===== config.mk =====
export PLATFORM = ihp-sg13g2
export DESIGN_NAME = sram_controller_flat
export DESIGN_NICKNAME = d
export VERILOG_FILES = /design/src/rtl/sram_controller_if.sv /design/src/rtl/sram_controller.sv /design/src/flat_wrapper.sv
export SDC_FILE = /design/constraint.sdc
export NUM_CORES = 1
export LEC_CHECK = 0
export CAP_MARGIN = 10
export CORE_MARGIN = 20
export CORE_UTILIZATION = 35
export DETAILED_ROUTE_END_ITERATION = 8
export DONT_BUFFER_PORTS = 1
export PLACE_DENSITY_LB_ADDON = 0.25
export SETUP_SLACK_MARGIN = 0.1
export SYNTH_ARGS = -nofsm -noshare
export SYNTH_HDL_FRONTEND = slang
export SYNTH_SLANG_ARGS = --single-unit

===== constraint.sdc =====
create_clock -name clk -period 1.2 [get_ports clk]
set_input_delay 0.06 -clock clk [delete_from_list [all_inputs] [get_ports clk]]
set_output_delay 0.06 -clock clk [all_outputs]
set_load 0.02 [all_outputs]

===== src/rtl/sram_controller_if.sv =====
// Pipeline MEM-stage request/response fields plus the 16-bit SRAM pin bundle.
// slave = the controller; master = pipeline and SRAM model side.
interface sram_controller_if;
    logic        MEM_R_EN;
    logic        MEM_W_EN;
    logic [31:0] ALU_Res;
    logic [31:0] Val_Rm;
    logic [31:0] read_data;
    logic        ready;
    logic [17:0] SRAM_ADDR;
    logic        SRAM_WE_N;
    logic [15:0] SRAM_DQ_out;
    logic        SRAM_DQ_oe;
    logic [15:0] SRAM_DQ_in;

    modport slave (
        input  MEM_R_EN, MEM_W_EN, ALU_Res, Val_Rm, SRAM_DQ_in,
        output read_data, ready, SRAM_ADDR, SRAM_WE_N, SRAM_DQ_out, SRAM_DQ_oe
    );

    modport master (
        output MEM_R_EN, MEM_W_EN, ALU_Res, Val_Rm, SRAM_DQ_in,
        input  read_data, ready, SRAM_ADDR, SRAM_WE_N, SRAM_DQ_out, SRAM_DQ_oe
    );
endinterface


===== src/rtl/sram_controller.sv =====
// 32-bit load/store as two half-word beats on a 16-bit async SRAM; ready rises 3+WAIT_CYCLES cycles after the request is seen.
// ready is held low from request to completion so upstream stages freeze; one access in flight, inputs sampled only in IDLE.
module sram_controller #(
    parameter int BASE_ADDR   = 1024,
    parameter int WAIT_CYCLES = 2
) (
    input  logic              clk,
    input  logic              rst,
    sram_controller_if.slave  bus
);

    typedef enum logic [2:0] {
        IDLE = 3'd0,
        LOW  = 3'd1,
        HIGH = 3'd2,
        WAIT = 3'd3,
        DONE = 3'd4
    } state_t;

    localparam logic [31:0] BASE32    = 32'(BASE_ADDR);
    localparam logic [3:0]  WAIT_LAST = 4'(WAIT_CYCLES - 1);

    state_t      state;
    state_t      state_nxt;

    logic        op_wr;
    logic [16:0] word;
    logic [31:0] wdata;
    logic [3:0]  cnt;
    logic [17:0] addr_hold;
    logic [31:0] rdata;

    logic        req;
    logic [16:0] word_in;

    logic        ready_c;
    logic [17:0] addr_c;
    logic        we_n_c;
    logic        oe_c;
    logic [15:0] dq_out_c;

    assign req     = bus.MEM_R_EN | bus.MEM_W_EN;
    assign word_in = 17'((bus.ALU_Res - BASE32) >> 2);

    always_ff @(posedge clk or negedge rst) begin
        if (!rst) begin
            state <= IDLE;
        end else begin
            state <= state_nxt;
        end
    end

    always_comb begin
        state_nxt = state;
        ready_c   = 1'b0;
        addr_c    = addr_hold;
        we_n_c    = 1'b1;
        oe_c      = 1'b0;
        dq_out_c  = 16'h0000;
        case (state)
            IDLE: begin
                ready_c = ~req;
                if (req) begin
                    state_nxt = LOW;
                end
            end
            LOW: begin
                addr_c = {word, 1'b0};
                if (op_wr) begin
                    we_n_c   = 1'b0;
                    oe_c     = 1'b1;
                    dq_out_c = wdata[15:0];
                end
                state_nxt = HIGH;
            end
            HIGH: begin
                addr_c = {word, 1'b1};
                if (op_wr) begin
                    we_n_c   = 1'b0;
                    oe_c     = 1'b1;
                    dq_out_c = wdata[31:16];
                end
                state_nxt = (WAIT_CYCLES > 0) ? WAIT : DONE;
            end
            WAIT: begin
                if (cnt == WAIT_LAST) begin
                    state_nxt = DONE;
                end
            end
            DONE: begin
                ready_c   = 1'b1;
                state_nxt = IDLE;
            end
            default: begin
                state_nxt = IDLE;
            end
        endcase
    end

    // Latched request fields, read-back assembly and the WAIT counter.
    always_ff @(posedge clk or negedge rst) begin
        if (!rst) begin
            op_wr     <= 1'b0;
            word      <= '0;
            wdata     <= '0;
            cnt       <= '0;
            addr_hold <= '0;
            rdata     <= '0;
        end else begin
            case (state)
                IDLE: begin
                    if (req) begin
                        op_wr <= bus.MEM_W_EN;
                        word  <= word_in;
                        wdata <= bus.Val_Rm;
                    end
                end
                LOW: begin
                    if (!op_wr) begin
                        rdata[15:0] <= bus.SRAM_DQ_in;
                    end
                end
                HIGH: begin
                    if (!op_wr) begin
                        rdata[31:16] <= bus.SRAM_DQ_in;
                    end
                    addr_hold <= {word, 1'b1};
                    cnt       <= '0;
                end
                WAIT: begin
                    cnt <= cnt + 4'd1;
                end
                default: begin
                end
            endcase
        end
    end

    // ready is forced high while reset is asserted, whatever the request lines do.
    assign bus.ready       = rst ? ready_c : 1'b1;
    assign bus.read_data   = rdata;
    assign bus.SRAM_ADDR   = addr_c;
    assign bus.SRAM_WE_N   = we_n_c;
    assign bus.SRAM_DQ_oe  = oe_c;
    assign bus.SRAM_DQ_out = dq_out_c;

endmodule

===== src/flat_wrapper.sv =====
// flat-port wrapper written by rule: the top's interface ports become plain ports
module sram_controller_flat 
#(
    parameter int BASE_ADDR   = 1024,
    parameter int WAIT_CYCLES = 2
)
  (clk, rst, bus_MEM_R_EN, bus_MEM_W_EN, bus_ALU_Res, bus_Val_Rm, bus_SRAM_DQ_in, bus_read_data, bus_ready, bus_SRAM_ADDR, bus_SRAM_WE_N, bus_SRAM_DQ_out, bus_SRAM_DQ_oe);
  sram_controller_if bus_i ();
  input  logic clk;
  input  logic rst;
  input wire logic [$bits(bus_i.MEM_R_EN)-1:0] bus_MEM_R_EN;
  input wire logic [$bits(bus_i.MEM_W_EN)-1:0] bus_MEM_W_EN;
  input wire logic [$bits(bus_i.ALU_Res)-1:0] bus_ALU_Res;
  input wire logic [$bits(bus_i.Val_Rm)-1:0] bus_Val_Rm;
  input wire logic [$bits(bus_i.SRAM_DQ_in)-1:0] bus_SRAM_DQ_in;
  output wire logic [$bits(bus_i.read_data)-1:0] bus_read_data;
  output wire logic [$bits(bus_i.ready)-1:0] bus_ready;
  output wire logic [$bits(bus_i.SRAM_ADDR)-1:0] bus_SRAM_ADDR;
  output wire logic [$bits(bus_i.SRAM_WE_N)-1:0] bus_SRAM_WE_N;
  output wire logic [$bits(bus_i.SRAM_DQ_out)-1:0] bus_SRAM_DQ_out;
  output wire logic [$bits(bus_i.SRAM_DQ_oe)-1:0] bus_SRAM_DQ_oe;
  assign bus_i.MEM_R_EN = bus_MEM_R_EN;
  assign bus_i.MEM_W_EN = bus_MEM_W_EN;
  assign bus_i.ALU_Res = bus_ALU_Res;
  assign bus_i.Val_Rm = bus_Val_Rm;
  assign bus_i.SRAM_DQ_in = bus_SRAM_DQ_in;
  assign bus_read_data = bus_i.read_data;
  assign bus_ready = bus_i.ready;
  assign bus_SRAM_ADDR = bus_i.SRAM_ADDR;
  assign bus_SRAM_WE_N = bus_i.SRAM_WE_N;
  assign bus_SRAM_DQ_out = bus_i.SRAM_DQ_out;
  assign bus_SRAM_DQ_oe = bus_i.SRAM_DQ_oe;
  sram_controller #(.BASE_ADDR(BASE_ADDR), .WAIT_CYCLES(WAIT_CYCLES)) u_core (.clk(clk), .rst(rst), .bus(bus_i));
endmodule

==> flow_summary.ini, run 1 <==
[floorplanning]
io_pins = 153
chipHeight_microns = 196
dieArea_sq_um = 38400
coreArea_sq_um = 23500
well_tap_count = 0
die_w_microns = 196
rows = 40
start_util_pct = 36.2

[timing]
fin_crit_ns = 1.25
rsz0062_at_grt = true
drv_fanout = 4
finClkSkew_ns = 0.00253
finalCritPeriodShare_pct = 104
fmaxAchievable_ghz = 0.801
slew_violations = 0
hold_viol_final = 26
setup_viol = 50
slew_headroom_pct = 75.5
fin_hold_ws_ns = -0.0197
worst_pin_slew_ns = 0.614
setup_ws_ns = -0.0483

[setup_path]
startpoint = u_core.state[0]
cp_num_buf_inv = 7
cp.required_ns = 1.38
critPathMaxFanout = 4
critPathLaunchType = register
crit_type = register to register
slowest_delay_ns = 0.21
path_cells = buf_8 -> nor3_2 -> buf_1 -> buf_2 -> buf_8 -> nand2b_1 -> buf_8 -> buf_1 -> buf_2 -> mux2_1
critPathTopFamily = buffers and inverters
path_common_cell = buf_8
crit_arrival_ns = 1.43
cpMaxStageDelayCell = dfrbpq_2
critPathCaptureType = register
r2r_start = u_core.state[0]

[clock_network]
htreeDepth = 4
cts.sinks = 107
cts_buffers = 17
clk_pin_slew_ns = 0.03
clk_path_buf_depth = 2
clock_latency_ns = 0.30
cts_root_buf = buf_8
cts_tree = done

[yosys]
ys_warn_count = 1
synth_fp_nets = 432
yosysSeqAreaShare_pct = 61.6
ys_types = 27
yosysTopAreaCell = dfrbpq_1
synth_top_area_share_pct = 61.6
synth_area_sq_um = 8510
synthCells = 348
yosys_register_bits = 107
ys_top_cells_by_area = dfrbpq_1 (62%), mux2_1 (23%), a22oi_1 (2.4%), nor2b_1 (2.0%), o21ai_1 (1.6%)
syn_avg_cell_area_sq_um = 24.5

[route]
firstDrtPassIters = 4
vias = 3070
drcViolationCount = 0
drt_iter0_drc = 109
wl_metal4_microns = 220
top_layer = Metal4
ant_nets = 0
viasPerCell = 6.03
wl_per_cell_microns = 34.4
wl_mm = 17.5
route.metal3.wl_mm = 8.49
wl_metal2_mm = 8.81

[final_layout]
synthToLayoutAreaGrowth_pct = 37.6
mostFrequentLayoutCells = dfrbpq_1 (104), mux2_1 (89), dlygate4sd3_1 (71), buf_1 (26), buf_16 (25)
utilization_pct = 49.8
nets = 590
final_common_cell = dfrbpq_1
diodes = 0
post-route-cell-area_sq_um = 11700
drive_gt1_share_pct = 22.0

[grt]
grt_max_degree = 109
grt_overflow = 0
grt_pass1_vias = 3450
antenna_found_initial = 0
grt_pass1_wl_mm = 25.7
track_usage_pct = 6.01

[worst_hold_path]
hold_path.class = primary input to async pin

[run_status]
status = complete, but fails checks
violations = negative hold slack, max-fanout violations, negative setup slack

[placement]
place_area_sq_um = 8770
place_congestion = 0.556
io_buffers = 0
place_hpwl_mm = 11.8

[pwr]
power_density_nw_per_um2 = 1440
irDropWorstVdd_uv = 9120
power_leakage_uw = 0.863
power.total_uw = 16900

[job]
max-cap-violations = 0
[Yosys cell counts]
cell / count
buf_8: 1
nor3_2: 3
nand3b_1: 1
a21oi_1: 2
a22oi_1: 19
buf_2: 9
mux2_1: 106
buf_1: 5
dfrbpq_1: 107
o21ai_1: 15
buf_16: 1
nand3_1: 1
buf_4: 5
nand2b_1: 5
xnor2_1: 4
nor2b_2: 1
and2_1: 1
xor2_1: 4
nor3_1: 6
nand2_1: 18
nor4_1: 1
inv_2: 2
or2_1: 2
inv_1: 3
nor2_1: 6
nor2b_1: 19
or3_1: 1
[through the flow]
| stage | instances | setup slack, ns | setup TNS (ns) |
|---|---|---|---|
| floorplan | 348 | 0.107 | 0 |
| global placement | 377 | 0.0417 | 0 |
| detailed placement | 377 | 0.0178 | 0 |
| CTS | 485 | -0.0591 | -1.11 |
| global route | 509 | -0.158 | -6.63 |
| finish | 509 | -0.0483 | -1.24 |
[flip-flops by register name, summed over array words and instances, names as in the netlist]
| signal | cells |
|---|---|
| u_core.word | 17 |
| u_core.cnt | 4 |
| u_core.bus.read_data | 32 |
| u_core.op_wr | 1 |
| u_core.addr_hold | 18 |
| u_core.wdata | 32 |
| u_core.state | 3 |
[area by class of cell]
class	count	area (sq um)
Multi-Input combinational cell	215	3030
Sequential cell	107	5250
Inverter	5	39.9
Clock inverter	5	27.2
Fill cell	1226	11800
Timing Repair Buffer	160	2620
Clock buffer	17	749
[kinds of logic after synthesis]
logic type	count (synthesis)	synth area share [%]
AOI/OAI and AO/OA	36	4.23
xor gates and xnor gates	8	1.36
buffers and inverters	26	3.41
DFF	107	61.6
muxes	106	22.6
and+or+nand+nor	65	6.82
[metal layers]
layer,vias up,global-route usage [%]
Metal5,-,0
Metal4,0,0
Metal3,27,10.7
Metal2,1410,13.6
Metal1,1633,-
[worst paths after layout]
kind                                             to  slack, ns  cells past startpoint
setup / recovery           u_core.bus.read_data[28]      -0.05                     10
hold / removal                      u_core.wdata[4]      -0.02                      1
setup reg to reg           u_core.bus.read_data[28]      -0.05                     10
hold reg to reg                      u_core.word[8]       0.30                      2
max in group asynchronous          u_core.wdata[25]       0.24                      2
min in group clk                    u_core.word[16]       0.01                      3
[report_power, final]
group	internal, uW	switching [uW]	total (uW)
Sequential	7250	1050	8300
Combinational	3490	2100	5580
Clock	2010	1010	3020
[timing repair]
item,in CTS,in global routing
setup buffers,17,20
hold endpoints to repair,159,48
pin swaps,13,7
hold buffers,69,4
endpoints found under the setup margin,68,127
gates resized for setup,62,33
No activity file was read; power rests on OpenSTA's default activity.
==> inputs of run 2 (changes only) <==
--- a/config.mk
+++ b/config.mk
@@ -7,7 +7,7 @@
 export LEC_CHECK = 0
 export CAP_MARGIN = 10
 export CORE_MARGIN = 20
-export CORE_UTILIZATION = 35
+export CORE_UTILIZATION = 55
 export DETAILED_ROUTE_END_ITERATION = 8
 export DONT_BUFFER_PORTS = 1
 export PLACE_DENSITY_LB_ADDON = 0.25
@@ -15,3 +15,4 @@
 export SYNTH_ARGS = -nofsm -noshare
 export SYNTH_HDL_FRONTEND = slang
 export SYNTH_SLANG_ARGS = --single-unit
+export TNS_END_PERCENT = 30
==> run 2 against run 1 <==
Net effect: the flow still finishes with violations (negative hold slack, max-fanout violations, negative setup slack); critical path type unchanged; sequential power hardly changed; fmax decreased by 8.7%; hold slack worse by 0.15 ns; global-route usage is 2.1 points higher; highest routed layer unchanged.
==> flow_summary.ini, run 2 (synthesis results as in run 1) <==
[run_status]
status = complete, but fails checks
violations = negative hold slack, max-fanout violations, negative setup slack

[floorplanning]
dieArea_sq_um = 27000
start_util_pct = 56.8
rows = 32
io_pins = 153
well_tap_count = 0
chipHeight_microns = 164
die_w_microns = 164
coreArea_sq_um = 15000

[final_layout]
drive_gt1_share_pct = 20.6
final_common_cell = dfrbpq_1
mostFrequentLayoutCells = dfrbpq_1 (103), mux2_1 (89), dlygate4sd3_1 (69), buf_1 (33), buf_8 (32)
fin_cells = 505
diodes = 0
synthToLayoutAreaGrowth_pct = 31.2
nets = 586

[route]
wl_mm = 16.9
route.metal3.wl_mm = 7.43
ant_nets = 0
firstDrtPassIters = 4
viasPerCell = 6.28
top_layer = Metal4
vias = 3169
wl_per_cell_microns = 33.4
drt_iter0_drc = 176
wl_metal4_microns = 359
wl_metal2_mm = 9.09
drcViolationCount = 0

[setup_path]
crit_arrival_ns = 1.58
critPathLaunchType = register
cp.required_ns = 1.41
worstRegToRegCells = 13
critPathCaptureType = register
critPathMaxFanout = 7
r2r_start = u_core.state[1]
crit_type = register to register
startpoint = u_core.state[1]

[pwr]
combinationalPowerShare_pct = 34.5
power_leakage_uw = 0.360
switching_share_pct = 25.4
seqPwrFrac_pct = 53.7
p_int_uw = 11500
power_density_nw_per_um2 = 1390
irDropWorstVdd_uv = 21200
clockPowerShare_pct = 11.9
p_sw_uw = 3940

[grt]
grt_pass1_vias = 3424
grt_pass1_wl_mm = 24.7
grt_max_degree = 109
grt_overflow = 0
track_usage_pct = 8.13
antenna_found_initial = 0

[timing]
fmaxAchievable_ghz = 0.731
setup_ws_ns = -0.168
hold_viol_final = 107
slew_violations = 0
setup_viol = 75
slew_headroom_pct = 92.4
fin_crit_ns = 1.37
fin_hold_ws_ns = -0.169
finalCritPeriodShare_pct = 114
finClkSkew_ns = 0.00403
worst_pin_slew_ns = 0.190
drv_fanout = 1
rsz0062_at_grt = true

[clock_network]
htreeDepth = 4
clk_pin_slew_ns = 0.04
cts_buffers = 17
cts_root_buf = buf_4
clk_path_buf_depth = 2
cts_tree = done
cts.sinks = 107
clock_latency_ns = 0.33
hold_buffers = 69

[placement]
io_buffers = 0
place_congestion = 0.552
placed_cells = 378
place_hpwl_mm = 10.9

[worst_hold_path]
hold_path.class = primary input to async pin

[job]
max-cap-violations = 0
## run 2: cell types whose count changed in the layout (fill, tap and decap cells not counted), moves of 2 or more
cell	previous run	this run
buf_2	24	26
buf_1	26	33
nor2b_2	3	1
buf_4	7	4
buf_16	25	9
dlygate4sd3_1	71	69
nor2b_1	17	19
buf_8	24	32
## run 2: timing repair
| item | in CTS | in global routing |
|---|---|---|
| pin swaps | 11 | 13 |
| resized for setup | 77 | 23 |
| setup endpoints to repair | 92 | 130 |
| endpoints found under the hold margin | 190 | 107 |
| setup buffers | 24 | 12 |
## run 2: area by class of cell
class	count	area, sq um
clock inverters	5	27.2
clock buffers	17	392
inverters	5	39.9
repair buffers	156	2430
flip-flops and latches	107	5250
fillers	526	3810
multi-input cells	215	3030
## run 2: power groups by stage
| stage | Sequential, uW | Combinational [uW] | Clock, uW |
|---|---|---|---|
| 2_1_floorplan | 8030 | 3200 | 0 |
| 3_3_place_gp | 8320 | 3790 | 0 |
| 3_5_place_dp | 8350 | 3860 | 0 |
| 4_1_cts | 8320 | 5000 | 1880 |
| 5_1_grt | 8460 | 5670 | 1990 |
| 6_report | 8310 | 5340 | 1840 |
## run 2: worst max-delay path, stage by stage, from the launching register on
cell and delay (ns):
dfrbpq_2 0.22, inv_4 0.04, nor3_2 0.16, buf_8 0.14
buf_8 0.08, or2_1 0.07, buf_1 0.07, buf_1 0.06
buf_1 0.06, buf_1 0.06, buf_1 0.06, buf_1 0.07
buf_1 0.08, buf_1 0.08
## run 2: final timing paths
| check | endpoint | slack (ns) |
|---|---|---|
| hold reg to reg | u_core.word[8] | 0.30 |
| setup reg to reg | u_core.addr_hold[0] | -0.17 |
| min in group clk | u_core.word[12] | 0.03 |
| max in group asynchronous | u_core.addr_hold[10] | 1.25 |
| setup / recovery | u_core.addr_hold[0] | -0.17 |
| hold / removal | u_core.wdata[6] | -0.17 |
## run 2: per-layer routing
layer   global-route usage (%)  up-vias
Metal1                       -     1625
Metal3                    12.7       49
Metal5                       0        -
Metal2                    20.6     1495
Metal4                   0.222        0
## run 2: per-stage QoR
step	setup slack, ns	total power [uW]	area (sq um)	util, %	setup TNS [ns]
2_1_floorplan	0.107	11200	8510	-	0
3_3_place_gp	0.0470	12100	8700	58.1	0
3_5_place_dp	0.0416	12200	8700	58.1	0
4_1_cts	-0.0886	15200	10900	72.6	-2.18
5_1_grt	-0.255	16100	11200	74.6	-11.15
6_report	-0.168	15500	11200	74.6	-5.27
==> inputs of run 3 (changes only) <==
--- a/config.mk
+++ b/config.mk
@@ -5,13 +5,13 @@
 export SDC_FILE = /design/constraint.sdc
 export NUM_CORES = 1
 export LEC_CHECK = 0
-export CAP_MARGIN = 10
+export ABC_CLOCK_PERIOD_IN_PS = 1200
 export CORE_MARGIN = 20
 export CORE_UTILIZATION = 55
 export DETAILED_ROUTE_END_ITERATION = 8
 export DONT_BUFFER_PORTS = 1
 export PLACE_DENSITY_LB_ADDON = 0.25
-export SETUP_SLACK_MARGIN = 0.1
+export SETUP_SLACK_MARGIN = 0.05
 export SYNTH_ARGS = -nofsm -noshare
 export SYNTH_HDL_FRONTEND = slang
 export SYNTH_SLANG_ARGS = --single-unit
==> run 3 against run 2 <==
Net effect: the run ends with max-fanout violations, negative setup slack unresolved; via count shrank 2.2%; sequential share of layout area rose by 1.0 points; core utilization is 1.6 points lower; critical endpoint is now bus_SRAM_DQ_out[10]; fmax up 3.5%; first-iteration DRC count grew 5.7%; global-route usage grew 0.093 points; combinational power is 4.7% lower.
==> flow_summary.ini, run 3 (synthesis results as in run 1) <==
[run_status]
status = complete, but fails checks
violations = max-fanout violations, negative setup slack

[setup_path]
crit_arrival_ns = 1.26
critPathLaunchType = register
crit_type = register to output pin
cp.required_ns = 1.14
critPathCaptureType = output pin
critPathMaxFanout = 8
r2r_start = u_core.state[0]
startpoint = u_core.state[0]

[route]
drt_iter0_drc = 186
route.metal3.wl_mm = 7.62
wl_metal4_microns = 225
wl_per_cell_microns = 34.5
drcViolationCount = 0
firstDrtPassIters = 4
ant_nets = 0
wl_mm = 17.0
viasPerCell = 6.31
wl_metal2_mm = 9.12
vias = 3099

[clock_network]
cts.sinks = 107
clk_path_buf_depth = 2
clock_latency_ns = 0.33
clk_pin_slew_ns = 0.04
cts_buffers = 17
cts_tree = done
htreeDepth = 4
cts_root_buf = buf_4

[timing]
fin_crit_ns = 1.32
finalSetupTns_ns = -2.09
finClkSkew_ns = 0.00436
rsz0062_at_grt = true
setup_viol = 33
worst_pin_slew_ns = 0.457
fin_hold_ws_ns = 0.0244
slew_violations = 0
slew_headroom_pct = 81.8
fmaxAchievable_ghz = 0.757
drv_fanout = 3
hold_viol_final = 0
setup_ws_ns = -0.122
finalCritPeriodShare_pct = 110

[pwr]
switching_share_pct = 26.0
irDropWorstVdd_uv = 22900
combinationalPowerShare_pct = 33.3
power_leakage_uw = 0.372
clockPowerShare_pct = 12.2
seqPwrFrac_pct = 54.5
p_int_uw = 11300
p_sw_uw = 3960
power_density_nw_per_um2 = 1400

[grt]
antenna_found_initial = 0
grt_pass1_vias = 3437
track_usage_pct = 8.22
grt_max_degree = 109
grt_overflow = 0
grt_pass1_wl_mm = 24.9

[final_layout]
nets = 572
synthToLayoutAreaGrowth_pct = 28.4
utilization_pct = 73.0
drive_gt1_share_pct = 21.4
mostFrequentLayoutCells = dfrbpq_1 (104), mux2_1 (89), dlygate4sd3_1 (72), buf_8 (31), buf_2 (28)
diodes = 0
final_common_cell = dfrbpq_1
post-route-cell-area_sq_um = 10900

[job]
max-cap-violations = 0

[worst_hold_path]
hold_path.class = primary input to register
worstHoldStart = bus_MEM_R_EN

[floorplanning]
dieArea_sq_um = 27000
io_pins = 153
coreArea_sq_um = 15000
rows = 32
chipHeight_microns = 164
die_w_microns = 164
well_tap_count = 0
start_util_pct = 56.8

[placement]
io_buffers = 0
place_congestion = 0.548
place_area_sq_um = 8690
dp_slack_ns = 0.0688
place_hpwl_mm = 11.2
[run 3: changes by cell type in the layout (fill, tap and decap cells not counted), sizes merged]
cell         previous run  this run
dlygate4sd2             0         1
buf                   104        86
dlygate4sd3            69        72
[run 3: stage by stage]
step                      cells  total power [uW]
after floorplan             348             11200
after global placement      376             12200
after detailed placement    376             12300
after CTS                   488             14900
after global routing        491             15900
final                       491             15300
[run 3: power groups by stage]
| stage | logic (uW) | registers [uW] | clock network [uW] |
|---|---|---|---|
| 2_1_floorplan | 3200 | 8030 | 0 |
| 5_1_grt | 5430 | 8490 | 2030 |
| 3_5_place_dp | 3950 | 8360 | 0 |
| 4_1_cts | 4720 | 8330 | 1890 |
| 3_3_place_gp | 3880 | 8310 | 0 |
| 6_report | 5090 | 8330 | 1860 |
[run 3: worst paths after layout]
| path | to | slack, ns | cells after the start |
|---|---|---|---|
| min in group asynchronous | u_core.wdata[22] | 0.43 | 2 |
| max | bus_SRAM_DQ_out[10] | -0.12 | 7 |
| min | u_core.state[0] | 0.02 | 4 |
| max in group asynchronous | u_core.bus.read_data[1] | 0.57 | 3 |
| max reg2reg | u_core.bus.read_data[12] | 0.04 | 8 |
| min reg2reg | u_core.word[14] | 0.30 | 2 |
[run 3: what timing repair did]
item,in CTS,in global routing
setup buffers,18,11
endpoints found under the hold margin,190,54
setup endpoints to repair,40,129
pin swaps,6,20
hold buffers,72,3
gates resized for setup,44,41
[run 3: final cells by class]
| cell class | count | area (sq um) |
|---|---|---|
| repair buffers | 142 | 2180 |
| multi-input cells | 215 | 3040 |
| flip-flops and latches | 107 | 5250 |
| fillers | 542 | 4050 |
| clock inverters | 5 | 27.2 |
| inverters | 5 | 36.3 |
| clock buffers | 17 | 392 |
[run 3: metal layers]
metal   GRT usage [%]  part of all wire [%]  vias to the layer above
Metal2           20.8                    54                     1464
Metal5              0                     0                        -
Metal4         0.0852                   1.3                        0
Metal3           12.9                    45                       36
Metal1              -                     -                     1599
[run 3: critical path, cell delays in order (launching register included)]
cell and delay [ns]:
dfrbpq_2 0.21, buf_8 0.09, nor3_2 0.12, buf_8 0.12, buf_16 0.08, a22oi_1 0.07
nor2b_1 0.10, buf_2 0.13
